$ cat config.mk
export PLATFORM = asap7
export DESIGN_NAME = data_mem_arbiter
export DESIGN_NICKNAME = d
export VERILOG_FILES = /design/src/rtl/data_mem_arbiter.sv
export SDC_FILE = /design/constraint.sdc
export NUM_CORES = 1
export LEC_CHECK = 0
export ABC_AREA = 0
export BUFFER_PORTS_ARGS = -buffer_cell BUFx3_ASAP7_75t_R
export CELL_PAD_IN_SITES_DETAIL_PLACEMENT = 1
export CELL_PAD_IN_SITES_GLOBAL_PLACEMENT = 2
export CORE_MARGIN = 3
export CORE_UTILIZATION = 30
export CORNER = BC
export CTS_BUF_LIST = BUFx4_ASAP7_75t_R BUFx8_ASAP7_75t_R
export CTS_CLUSTER_DIAMETER = 5
export DETAILED_ROUTE_END_ITERATION = 16
export PLACE_DENSITY = 0.92
export SYNTH_ARGS = -nofsm -noshare
export SYNTH_HDL_FRONTEND = slang
export SYNTH_SLANG_ARGS = --single-unit
$ cat constraint.sdc
# times in ps, capacitances in fF
create_clock -name clk -period 210 [get_ports clk]
set_input_delay 21 -clock clk [delete_from_list [all_inputs] [get_ports clk]]
set_output_delay 21 -clock clk [all_outputs]
set_load 1 [all_outputs]
$ cat src/rtl/data_mem_arbiter.sv
// rtl/data_mem_arbiter.sv - CPU/DMA round-robin sequencer for the single data-memory port
module data_mem_arbiter #(
  parameter int ADDR_W = 10
) (
  input  logic              clk,
  input  logic              rst,
  input  logic              cpu_req,
  input  logic              cpu_we,
  input  logic [31:0]       cpu_addr,
  input  logic [31:0]       cpu_wdata,
  input  logic [1:0]        cpu_size,
  output logic              cpu_ready,
  output logic              cpu_err,
  output logic [31:0]       cpu_rdata,
  input  logic              dma_req,
  input  logic              dma_we,
  input  logic [31:0]       dma_addr,
  input  logic [31:0]       dma_wdata,
  output logic              dma_done,
  output logic [31:0]       dma_rdata,
  output logic [ADDR_W-1:0] mem_addr,
  output logic [31:0]       mem_wdata,
  output logic [3:0]        mem_en,
  output logic              mem_rd,
  input  logic [31:0]       mem_rdata
);

  typedef enum logic [1:0] {
    S_IDLE,
    S_ACCESS,
    S_RDWAIT,
    S_DONE
  } state_t;

  state_t      state;
  logic        last;      // 1 = DMA was granted last
  logic        gnt_dma;   // requester owning the current transaction
  logic        is_read;
  logic        is_err;

  logic [3:0]  cpu_en_enc;
  logic [31:0] cpu_wd_enc;
  logic        cpu_bad;
  logic        pick_dma;

  // Address bits outside the word-address window are intentionally ignored
  logic unused_addr_bits;
  assign unused_addr_bits = ^{cpu_addr[31:ADDR_W+2], dma_addr[31:ADDR_W+2], dma_addr[1:0]};

  // Byte-lane encoding of a CPU store; lane 0 is the most significant byte
  always_comb begin
    cpu_en_enc = 4'b0000;
    cpu_wd_enc = 32'h0;
    cpu_bad    = 1'b0;
    case (cpu_size)
      2'b00: begin
        cpu_en_enc = 4'b1111;
        cpu_wd_enc = cpu_wdata;
      end
      2'b01: begin
        case (cpu_addr[1:0])
          2'b00: begin
            cpu_en_enc = 4'b0011;
            cpu_wd_enc = {cpu_wdata[15:0], 16'h0};
          end
          2'b10: begin
            cpu_en_enc = 4'b1100;
            cpu_wd_enc = {16'h0, cpu_wdata[15:0]};
          end
          default: cpu_bad = 1'b1;
        endcase
      end
      2'b10: begin
        case (cpu_addr[1:0])
          2'b00: begin
            cpu_en_enc = 4'b0001;
            cpu_wd_enc = {cpu_wdata[7:0], 24'h0};
          end
          2'b01: begin
            cpu_en_enc = 4'b0010;
            cpu_wd_enc = {8'h0, cpu_wdata[7:0], 16'h0};
          end
          2'b10: begin
            cpu_en_enc = 4'b0100;
            cpu_wd_enc = {16'h0, cpu_wdata[7:0], 8'h0};
          end
          default: begin
            cpu_en_enc = 4'b1000;
            cpu_wd_enc = {24'h0, cpu_wdata[7:0]};
          end
        endcase
      end
      default: cpu_bad = 1'b1;
    endcase
  end

  // Round-robin choice: on a tie the requester not granted last time wins
  always_comb begin
    pick_dma = dma_req && (!cpu_req || !last);
  end

  // Sequencer: grant, drive memory port for one cycle, optional read wait, completion pulse
  always_ff @(posedge clk) begin
    if (rst) begin
      state     <= S_IDLE;
      last      <= 1'b1;
      gnt_dma   <= 1'b0;
      is_read   <= 1'b0;
      is_err    <= 1'b0;
      cpu_ready <= 1'b0;
      cpu_err   <= 1'b0;
      cpu_rdata <= 32'h0;
      dma_done  <= 1'b0;
      dma_rdata <= 32'h0;
      mem_addr  <= '0;
      mem_wdata <= 32'h0;
      mem_en    <= 4'b0000;
      mem_rd    <= 1'b0;
    end else begin
      case (state)
        S_IDLE: begin
          if (cpu_req || dma_req) begin
            gnt_dma <= pick_dma;
            last    <= pick_dma;
            state   <= S_ACCESS;
            if (pick_dma) begin
              is_err    <= 1'b0;
              is_read   <= !dma_we;
              mem_addr  <= dma_addr[ADDR_W+1:2];
              mem_rd    <= !dma_we;
              mem_en    <= dma_we ? 4'b1111 : 4'b0000;
              mem_wdata <= dma_we ? dma_wdata : 32'h0;
            end else begin
              is_err    <= cpu_bad;
              is_read   <= !cpu_we;
              mem_addr  <= cpu_addr[ADDR_W+1:2];
              mem_rd    <= !cpu_we && !cpu_bad;
              mem_en    <= (cpu_we && !cpu_bad) ? cpu_en_enc : 4'b0000;
              mem_wdata <= (cpu_we && !cpu_bad) ? cpu_wd_enc : 32'h0;
            end
          end
        end
        S_ACCESS: begin
          mem_addr  <= '0;
          mem_wdata <= 32'h0;
          mem_en    <= 4'b0000;
          mem_rd    <= 1'b0;
          if (is_read && !is_err) begin
            state <= S_RDWAIT;
          end else begin
            state <= S_DONE;
            if (gnt_dma) begin
              dma_done <= 1'b1;
            end else begin
              cpu_ready <= 1'b1;
              cpu_err   <= is_err;
            end
          end
        end
        S_RDWAIT: begin
          state <= S_DONE;
          if (gnt_dma) begin
            dma_rdata <= mem_rdata;
            dma_done  <= 1'b1;
          end else begin
            cpu_rdata <= mem_rdata;
            cpu_ready <= 1'b1;
            cpu_err   <= 1'b0;
          end
        end
        S_DONE: begin
          cpu_ready <= 1'b0;
          cpu_err   <= 1'b0;
          dma_done  <= 1'b0;
          state     <= S_IDLE;
        end
        default: state <= S_IDLE;
      endcase
    end
  end

endmodule

==> impl_metrics.yaml, run 1 <==
routing:
  vias_per_cell: 6.51
  firstDrtPassIters: 4
  wl_m2_mm: 1.09
  wl_per_cell_um: 2.53
  ant_nets: 0
  vias: 8166
  m4WireLength_um: 485
  wl_mm: 3.18
  first_iter_violations: 166
  m3RoutedLength_mm: 1.37
  drc: 0
placement:
  dp_hpwl_mm: 2.32
  finalWeightedCongestion: 0.541
  port_buffers: 239
  dp.cells: 1035
sta:
  rsz0062_at_grt: "no"
  fmax_mhz: 4980
  worstMarginPinSlew_ps: 87.4
  period_share_pct: 95.6
  setup-tns-final_ps: 0
  period_needed_ps: 201
  final-hold-violation-count: 0
  relSlewSlack_pct: 72.7
  fin_skew_ps: 3.33
  finalSetupViolCount: 0
  slew_violations: 0
  fin_worst_hold_slack_ps: 2.85
critical_path:
  endpoint_kind: "flop"
  reg2reg_from: "last$_SDFFE_PP1P_"
  cp.required_ps: 257
  crit_chain: "OA21x2 > BUFx6f > OR4x1 > OA211x2 > BUFx2 > NOR2x1"
  arrival_ps: 247
  r2r_slack_ps: 9
  reg2reg_to: "mem_rd$_SDFFE_PP0P_"
  startpoint: "last$_SDFFE_PP1P_"
  critPathKind: "reg -> reg"
  r2r_cells: 6
  worst-path-max-fanout: 14
  setup.worst_path.start_class: "flop"
  slowest_stage: "DFFHQNx1"
  max_stage_delay_ps: 47
floorplan:
  start_util_pct: 30.5
  dieWidth_um: 23.0
  rows: 62
  io_pins: 282
  die_area_um2: 528
  die_h_um: 23.0
  core_area_um2: 284
synth:
  synth_largest_area_cell: "DFFHQNx1"
  syn-instance-count: 701
  synth_top_area_share_pct: 40.4
  syn_area_um2: 86.6
  ys.flop_type: "DFFHQNx1"
  syn_nets: 869
  yosysSeqAreaShare_pct: 40.4
  synthDistinctLibCells: 32
  ys_warn_count: 1
  async_flop_share_pct: 0
  synth_area_leaders: "DFFHQNx1 40%, NAND2x1 11%, OA211x2 11%"
  synth-seq-cells: 120
  avgSynthCellArea_um2: 0.124
worst_hold_path:
  whs_path_depth: 3
  hp-start: "rst"
  min_to: "mem_rd$_SDFFE_PP0P_"
  min_path_type: "in -> reg"
finish:
  drive_above_1_share_pct: 54.3
  area_delta_synth_final_pct: 46.5
  layout_commonest_cell: "BUFx3"
  fin_nets: 1286
  diodes: 0
  nFillCells: 1940
  fin_cells: 1255
  layout_common_cells: "263 x BUFx3, 188 x BUFx2, 131 x INVx1"
clocking:
  cts_buffers: 17
  clkSlewWorstSetupHoldPaths_ps: 12
  cts-resized-gates: 0
  htreeDepth: 4
  clk-insertion-delay-late_ps: 57
  cts_setup_buffers: 0
  cts.sinks: 120
  cts-root-buf: "BUFx4"
  cts_tree: "built"
  cts_buffer_depth: 2
grt:
  grt_pass1_wl_mm: 4.70
  gr-total-overflow: 0
  grt_usage_pct: 7.12
  grt_pass1_vias: 8336
  grt_max_degree: 62
status:
  status: "finished clean"
power_and_ir_drop:
  powerDensity_nw_per_um2: 19800
  leakage_uw: 0.0839
  ir_drop_uv: 5010
flow_run:
  drv_cap: 0
==> report_power, final <==
part	switching, uW	leakage [uW]	internal, uW
clock network	378	0.00339	418
logic	322	0.0609	382
registers	41.6	0.0197	971
==> how the worst max path moves through the flow <==
stage                            endpoint
6_report              mem_rd$_SDFFE_PP0P_
5_1_grt        mem_wdata[18]$_SDFFE_PP0P_
4_1_cts        mem_wdata[20]$_SDFFE_PP0P_
3_5_place_dp   mem_wdata[17]$_SDFFE_PP0P_
3_3_place_gp   mem_wdata[14]$_SDFFE_PP0P_
2_1_floorplan  mem_wdata[21]$_SDFFE_PP0P_
==> critical path: cells and delay by family, from the launching register on <==
kind | cells | cell delay, ps
buf+inv | 2 | 38
flops | 1 | 47
compound gates | 2 | 61
simple gates | 2 | 36
==> registers in the layout, summed over array words and instances (netlist names), 2 cells and up <==
| signal | flops |
|---|---|
| mem_wdata | 32 |
| dma_rdata | 32 |
| mem_en | 4 |
| state | 2 |
| cpu_rdata | 32 |
| mem_addr | 10 |
==> per-layer routing <==
layer | global-route usage (%) | part of all wire, %
M2 | 13.3 | 34
M7 | 0 | 0
M4 | 5.14 | 15
M5 | 3.29 | 7.1
M6 | 0 | 0
M3 | 13.3 | 43
==> final cells by class <==
type / count / area, um^2 / share of cell area [%]
clock buffers: 19 / 3.18 / 2.51
clock inverters: 13 / 0.962 / 0.759
inverters: 134 / 5.90 / 4.66
multi-input cells: 391 / 41.0 / 32.3
flip-flops and latches: 120 / 35.0 / 27.6
well taps: 124 / 3.62 / 2.85
repair buffers: 454 / 37.1 / 29.3
==> timing repair <==
| item | CTS | global route |
|---|---|---|
| hold buffers | 188 | 0 |
| endpoints found under the setup margin | 0 | 0 |
| hold endpoints to repair | 110 | 0 |
==> stage by stage <==
stage,cell area (um^2),total power (uW),utilization (%),worst slack [ps]
2_1_floorplan,86.6,1440,-,28.0
3_3_place_gp,109,1650,38.4,23.8
6_report,127,2510,44.7,9.33
4_1_cts,127,2520,44.7,12.3
5_1_grt,127,2590,44.7,5.71
3_5_place_dp,109,1660,38.4,23.1
==> Yosys cell counts, types with 9 or more instances <==
master,n
NAND2x1,107
OR4x1,9
AO222x2,16
DFFHQNx1,120
AND3x1,22
OA211x2,79
AOI21x1,19
BUFx3,11
AO32x1,20
AO21x1,54
INVx1,131
OA21x2,11
BUFx2,38
==> cells by family after synthesis <==
| logic type | Yosys count | synth area share, % |
|---|---|---|
| flip-flops | 120 | 40.4 |
| adder cells (fa/ha/maj) | 2 | 0.303 |
| XOR/XNOR | 1 | 0.185 |
| AO/OA/AOI/OAI | 221 | 29.5 |
| AND/OR/NAND/NOR | 167 | 17.4 |
| buffers and inverters | 190 | 12.2 |
Power figures use the tool's default switching activity.
==> inputs of run 2 (changes only) <==
--- a/config.mk
+++ b/config.mk
@@ -15,6 +15,7 @@
 export CTS_BUF_LIST = BUFx4_ASAP7_75t_R BUFx8_ASAP7_75t_R
 export CTS_CLUSTER_DIAMETER = 5
 export DETAILED_ROUTE_END_ITERATION = 16
+export MAX_ROUTING_LAYER = M5
 export PLACE_DENSITY = 0.92
 export SYNTH_ARGS = -nofsm -noshare
 export SYNTH_HDL_FRONTEND = slang
==> impl_metrics.yaml, run 2 (same netlist as run 1, synthesis figures left out) <==
status:
  status: "finished clean"
power_and_ir_drop:
  seq_power_share_pct: 39.6
  switching_power_uw: 792
  switching_share_pct: 31.0
  power_frac_clock_pct: 32.7
  comb_power_share_pct: 27.7
  ir_drop_uv: 5850
  power.total_uw: 2550
  powerDensity_nw_per_um2: 20000
  p_int_uw: 1760
  leakage_uw: 0.0842
floorplan:
  io_pins: 282
  start_util_pct: 30.5
  rows: 62
  die_h_um: 23.0
  core_area_um2: 284
  dieWidth_um: 23.0
  die_area_um2: 528
finish:
  layout_common_cells: "263 x BUFx3, 190 x BUFx2, 131 x INVx1"
  diodes: 0
  drive_above_1_share_pct: 54.4
  area_delta_synth_final_pct: 47.6
  largestRegisters: "cpu_rdata x32, dma_rdata x32, mem_wdata x32"
  nFillCells: 1937
  fin_nets: 1288
  layout_commonest_cell: "BUFx3"
critical_path:
  reg2reg_from: "last$_SDFFE_PP1P_"
  slowest_stage: "DFFHQNx1"
  startpoint: "last$_SDFFE_PP1P_"
  crit_chain: "OA21x2 > OR3x1 > BUFx3 > AO21x1 > AOI211x1 > BUFx2"
  max_stage_delay_ps: 48
  arrival_ps: 252
  worst-path-max-fanout: 14
  critPathCapture: "mem_wdata[12]$_SDFFE_PP0P_"
  cp.required_ps: 260
  setup.worst_path.start_class: "flop"
  endpoint_kind: "flop"
  reg2reg_to: "mem_wdata[12]$_SDFFE_PP0P_"
  r2r_cells: 6
  critPathKind: "reg -> reg"
  r2r_slack_ps: 8
clocking:
  cts_hold_buf: 189
  cts-root-buf: "BUFx4"
  cts_buffer_depth: 2
  clk-insertion-delay-late_ps: 59
  cts_setup_buffers: 0
  cts_tree: "built"
  cts.sinks: 120
  cts_buffers: 17
  cts-resized-gates: 0
  clkSlewWorstSetupHoldPaths_ps: 14
  htreeDepth: 4
routing:
  vias_per_cell: 6.57
  wl_mm: 3.25
  first_iter_violations: 194
  ant_nets: 0
  vias: 8258
  firstDrtPassIters: 4
  wl_per_cell_um: 2.59
  drc: 0
sta:
  worstMarginPinSlew_ps: 87.8
  fin_skew_ps: 4.07
  slew_violations: 0
  final-hold-violation-count: 0
  period_share_pct: 96.1
  relSlewSlack_pct: 72.6
  rsz0062_at_grt: "no"
  finalSetupViolCount: 0
  period_needed_ps: 202
  fmax_mhz: 4960
  setup-tns-final_ps: 0
flow_run:
  drv_cap: 0
placement:
  finalWeightedCongestion: 0.585
  port_buffers: 239
  dp_hpwl_mm: 2.33
worst_hold_path:
  min_path_type: "in -> reg"
grt:
  gr-total-overflow: 0
  grt_pass1_vias: 8118
  grt_max_degree: 62
  grt_usage_pct: 9.44
  grt_pass1_wl_mm: 4.78
==> run 2: critical path, delay by kind of cell, from the launching register on <==
kind	cells	cell delay, ps
simple gates	1	33
buf+inv	2	40
compound gates	3	66
flops	1	48
==> run 2: area by class of cell <==
cell class                 count  area (um^2)  area share, %
clock inverter                15         2.07           1.62
multi-input combinational    391         41.0           32.1
timing repair buffer         456         37.3           29.2
clock buffer                  17         2.90           2.27
inverter                     134         5.90           4.62
sequential                   120         35.0           27.4
tap                          124         3.62           2.83
==> run 2: how the worst min path moves through the flow <==
stage	from	to	slack, ps	cells past startpoint
after global placement	mem_en[0]$_SDFFE_PP0P_	mem_en[0]$_SDFFE_PP0P_	36	1
after global routing	rst	mem_rd$_SDFFE_PP0P_	0.3	3
final	rst	mem_rd$_SDFFE_PP0P_	4	3
after floorplan	rst	mem_en[2]$_SDFFE_PP0P_	27	2
after detailed placement	mem_en[0]$_SDFFE_PP0P_	mem_en[0]$_SDFFE_PP0P_	36	1
after CTS	rst	mem_rd$_SDFFE_PP0P_	0.7	3
==> run 2: per-layer routing <==
| layer | vias up | routed length (um) | global-route usage (%) |
|---|---|---|---|
| M1 | 3222 | - | - |
| M4 | 134 | 421 | 4.07 |
| M7 | - | 0 | - |
| M2 | 4365 | 1170 | 14.4 |
| M6 | 0 | 0 | - |
| M3 | 537 | 1460 | 14.0 |
| M5 | 0 | 200 | 3.08 |
==> run 2: power by group through the flow <==
stage	Combinational, uW	Sequential (uW)	Clock, uW
after floorplan	410	1030	0
after global routing	742	1010	877
final	707	1010	834
after detailed placement	620	1040	0
after global placement	615	1040	0
after CTS	706	1010	845
==> run 2: through the flow <==
stage | instance area [um^2] | utilization [%] | worst slack (ps) | instances | hold WS, ps
after CTS | 128 | 45.0 | 11.0 | 1256 | 0.650
final | 128 | 45.0 | 8.27 | 1257 | 3.73
after floorplan | 86.6 | - | 28.0 | 701 | 26.6
after global routing | 128 | 45.0 | 3.29 | 1257 | 0.261
after detailed placement | 109 | 38.4 | 23.4 | 1035 | 35.5
after global placement | 109 | 38.4 | 24.0 | 1035 | 35.6
==> inputs of run 3 (changes only) <==
==> config.mk (replaced) <==
export PLATFORM = asap7
export DESIGN_NAME = data_mem_arbiter
export DESIGN_NICKNAME = d
export VERILOG_FILES = /design/src/rtl/data_mem_arbiter.sv
export SDC_FILE = /design/constraint.sdc
export NUM_CORES = 1
export LEC_CHECK = 0
export ABC_AREA = 0
export CELL_PAD_IN_SITES_DETAIL_PLACEMENT = 1
export CELL_PAD_IN_SITES_GLOBAL_PLACEMENT = 2
export CORE_MARGIN = 3
export CORE_UTILIZATION = 38
export CORNER = BC
export CTS_BUF_LIST = BUFx4_ASAP7_75t_R BUFx8_ASAP7_75t_R
export DETAILED_ROUTE_END_ITERATION = 16
export DONT_BUFFER_PORTS = 1
export MAX_ROUTING_LAYER = M5
export PLACE_DENSITY = 0.91
export SYNTH_ARGS = -nofsm -noshare
export SYNTH_HDL_FRONTEND = slang
export SYNTH_SLANG_ARGS = --single-unit
==> impl_metrics.yaml, run 3 (same netlist as run 1, synthesis figures left out) <==
clocking:
  cts.sinks: 120
  cts_buffer_depth: 2
  cts_buffers: 17
  cts_setup_buffers: 0
  clk-insertion-delay-late_ps: 56
  clkSlewWorstSetupHoldPaths_ps: 13
  cts-root-buf: "BUFx4"
  cts_tree: "built"
  htreeDepth: 4
critical_path:
  crit_chain: "OA21x2 > OR3x2 > NOR2x2 > AO222x2"
  reg2reg_to: "mem_wdata[16]$_SDFFE_PP0P_"
  max_stage_delay_ps: 47
  critPathKind: "reg -> reg"
  endpoint_kind: "flop"
  reg2reg_from: "last$_SDFFE_PP1P_"
  arrival_ps: 250
  slowest_stage: "DFFHQNx1"
  cp_num_buf_inv: 0
  setup.worst_path.start_class: "flop"
  path_delay_family: "simple AND/OR/NAND/NOR gates"
  r2r_slack_ps: 8
  cp.required_ps: 258
  r2r_cells: 4
  cp.depth: 4
  worst-path-max-fanout: 16
worst_hold_path:
  hp-start: "cpu_size[0]"
  min_path_type: "in -> reg"
  min_to: "mem_wdata[10]$_SDFFE_PP0P_"
  whs_path_depth: 4
finish:
  layout_commonest_cell: "BUFx2"
  drive_above_1_share_pct: 48.6
  layout_common_cells: "309 x BUFx2, 131 x INVx1, 120 x DFFHQNx1"
  fin_nets: 1159
  largestRegisters: "cpu_rdata x32, dma_rdata x32, mem_wdata x32"
  fin_cells: 1113
  post-route-util_pct: 50.9
  area_delta_synth_final_pct: 31.4
  nFillCells: 1612
  diodes: 0
  fin_area_um2: 114
sta:
  fmax_mhz: 4960
  final-hold-violation-count: 0
  rsz0062_at_grt: "no"
  period_needed_ps: 202
  slew_violations: 0
  worstMarginPinSlew_ps: 98.3
  relSlewSlack_pct: 69.3
  fin_skew_ps: 3.45
  period_share_pct: 96.0
  finalSetupViolCount: 0
floorplan:
  rows: 55
  dieWidth_um: 21.1
  die_h_um: 21.1
  core_area_um2: 224
  io_pins: 282
  die_area_um2: 445
  start_util_pct: 38.7
grt:
  gr-total-overflow: 0
  grt_usage_pct: 10.3
  grt_max_degree: 68
  grt_pass1_vias: 6857
  grt_pass1_wl_mm: 4.39
routing:
  vias: 7906
  first_iter_violations: 187
  firstDrtPassIters: 4
  vias_per_cell: 7.10
  drc: 0
  ant_nets: 0
  wl_per_cell_um: 3.07
  wl_mm: 3.41
power_and_ir_drop:
  switching_share_pct: 28.6
  ir_drop_uv: 5390
  p_int_uw: 1750
  seq_power_share_pct: 41.4
  comb_power_share_pct: 24.9
  power_frac_clock_pct: 33.7
  leakage_uw: 0.0705
  switching_power_uw: 702
  powerDensity_nw_per_um2: 21600
status:
  status: "finished clean"
placement:
  port_buffers: 0
  finalWeightedCongestion: 0.604
  dp.cells: 773
  dp_hpwl_mm: 2.22
  placed_area_um2: 86.9
flow_run:
  drv_cap: 0
run 3: per-stage QoR:
step | power [uW] | setup WS [ps] | hold slack [ps] | setup TNS (ps)
after floorplan | 1440 | 28.0 | 26.6 | 0
after global placement | 1470 | -1.25 | 19.4 | -15.0
after detailed placement | 1480 | -4.25 | 19.4 | -60.6
after CTS | 2380 | 11.3 | -28.9 | 0
after global routing | 2520 | 2.53 | -0.824 | 0
final | 2460 | 8.35 | 0.679 | 0
run 3: power groups by stage:
| stage | registers, uW | logic [uW] | clock network [uW] |
|---|---|---|---|
| 2_1_floorplan | 1030 | 410 | 0 |
| 3_3_place_gp | 1040 | 429 | 0 |
| 3_5_place_dp | 1040 | 439 | 0 |
| 4_1_cts | 1010 | 532 | 833 |
| 5_1_grt | 1020 | 642 | 859 |
| 6_report | 1020 | 612 | 828 |
run 3: worst max-delay path by stage:
stage                            from                    endpoint  slack (ps)
finish              last$_SDFFE_PP1P_  mem_wdata[16]$_SDFFE_PP0P_           8
global route        last$_SDFFE_PP1P_  mem_wdata[16]$_SDFFE_PP0P_           3
CTS                 last$_SDFFE_PP1P_  mem_wdata[16]$_SDFFE_PP0P_          11
global placement    last$_SDFFE_PP1P_  mem_wdata[28]$_SDFFE_PP0P_          -1
floorplan           last$_SDFFE_PP1P_  mem_wdata[21]$_SDFFE_PP0P_          28
detailed placement  last$_SDFFE_PP1P_  mem_wdata[29]$_SDFFE_PP0P_          -4
run 3: layout make-up:
class	instances	area, um^2	share of cell area, %
Inverter	134	5.90	5.19
Tap cell	110	3.21	2.82
Sequential cell	120	35.0	30.8
Clock inverter	8	0.554	0.487
Multi-Input combinational cell	391	41.0	36.1
Timing Repair Buffer	327	24.3	21.3
Clock buffer	23	3.81	3.34
run 3: timing repair:
action / CTS / global route
hold buffers: 162 / 147
hold endpoints to repair: 115 / 59
endpoints found under the setup margin: 16 / 0
gates resized for setup: 1 / 0
run 3: metal layers:
metal | vias up | part of all wire [%] | GRT usage, % | wire length, um
M1 | 2963 | - | - | -
M2 | 4217 | 30 | 13.9 | 1040
M3 | 587 | 49 | 15.2 | 1690
M4 | 139 | 14 | 6.28 | 486
M5 | 0 | 5.9 | 3.50 | 201
M6 | 0 | 0 | - | 0
M7 | - | 0 | - | 0
run 3: tightest hold or removal path: cells and delay by family:
kind                   cells  cell delay (ps)
AO/OA/AOI/OAI              2               25
AND/OR/NAND/NOR            1                9
buffers and inverters      1               13
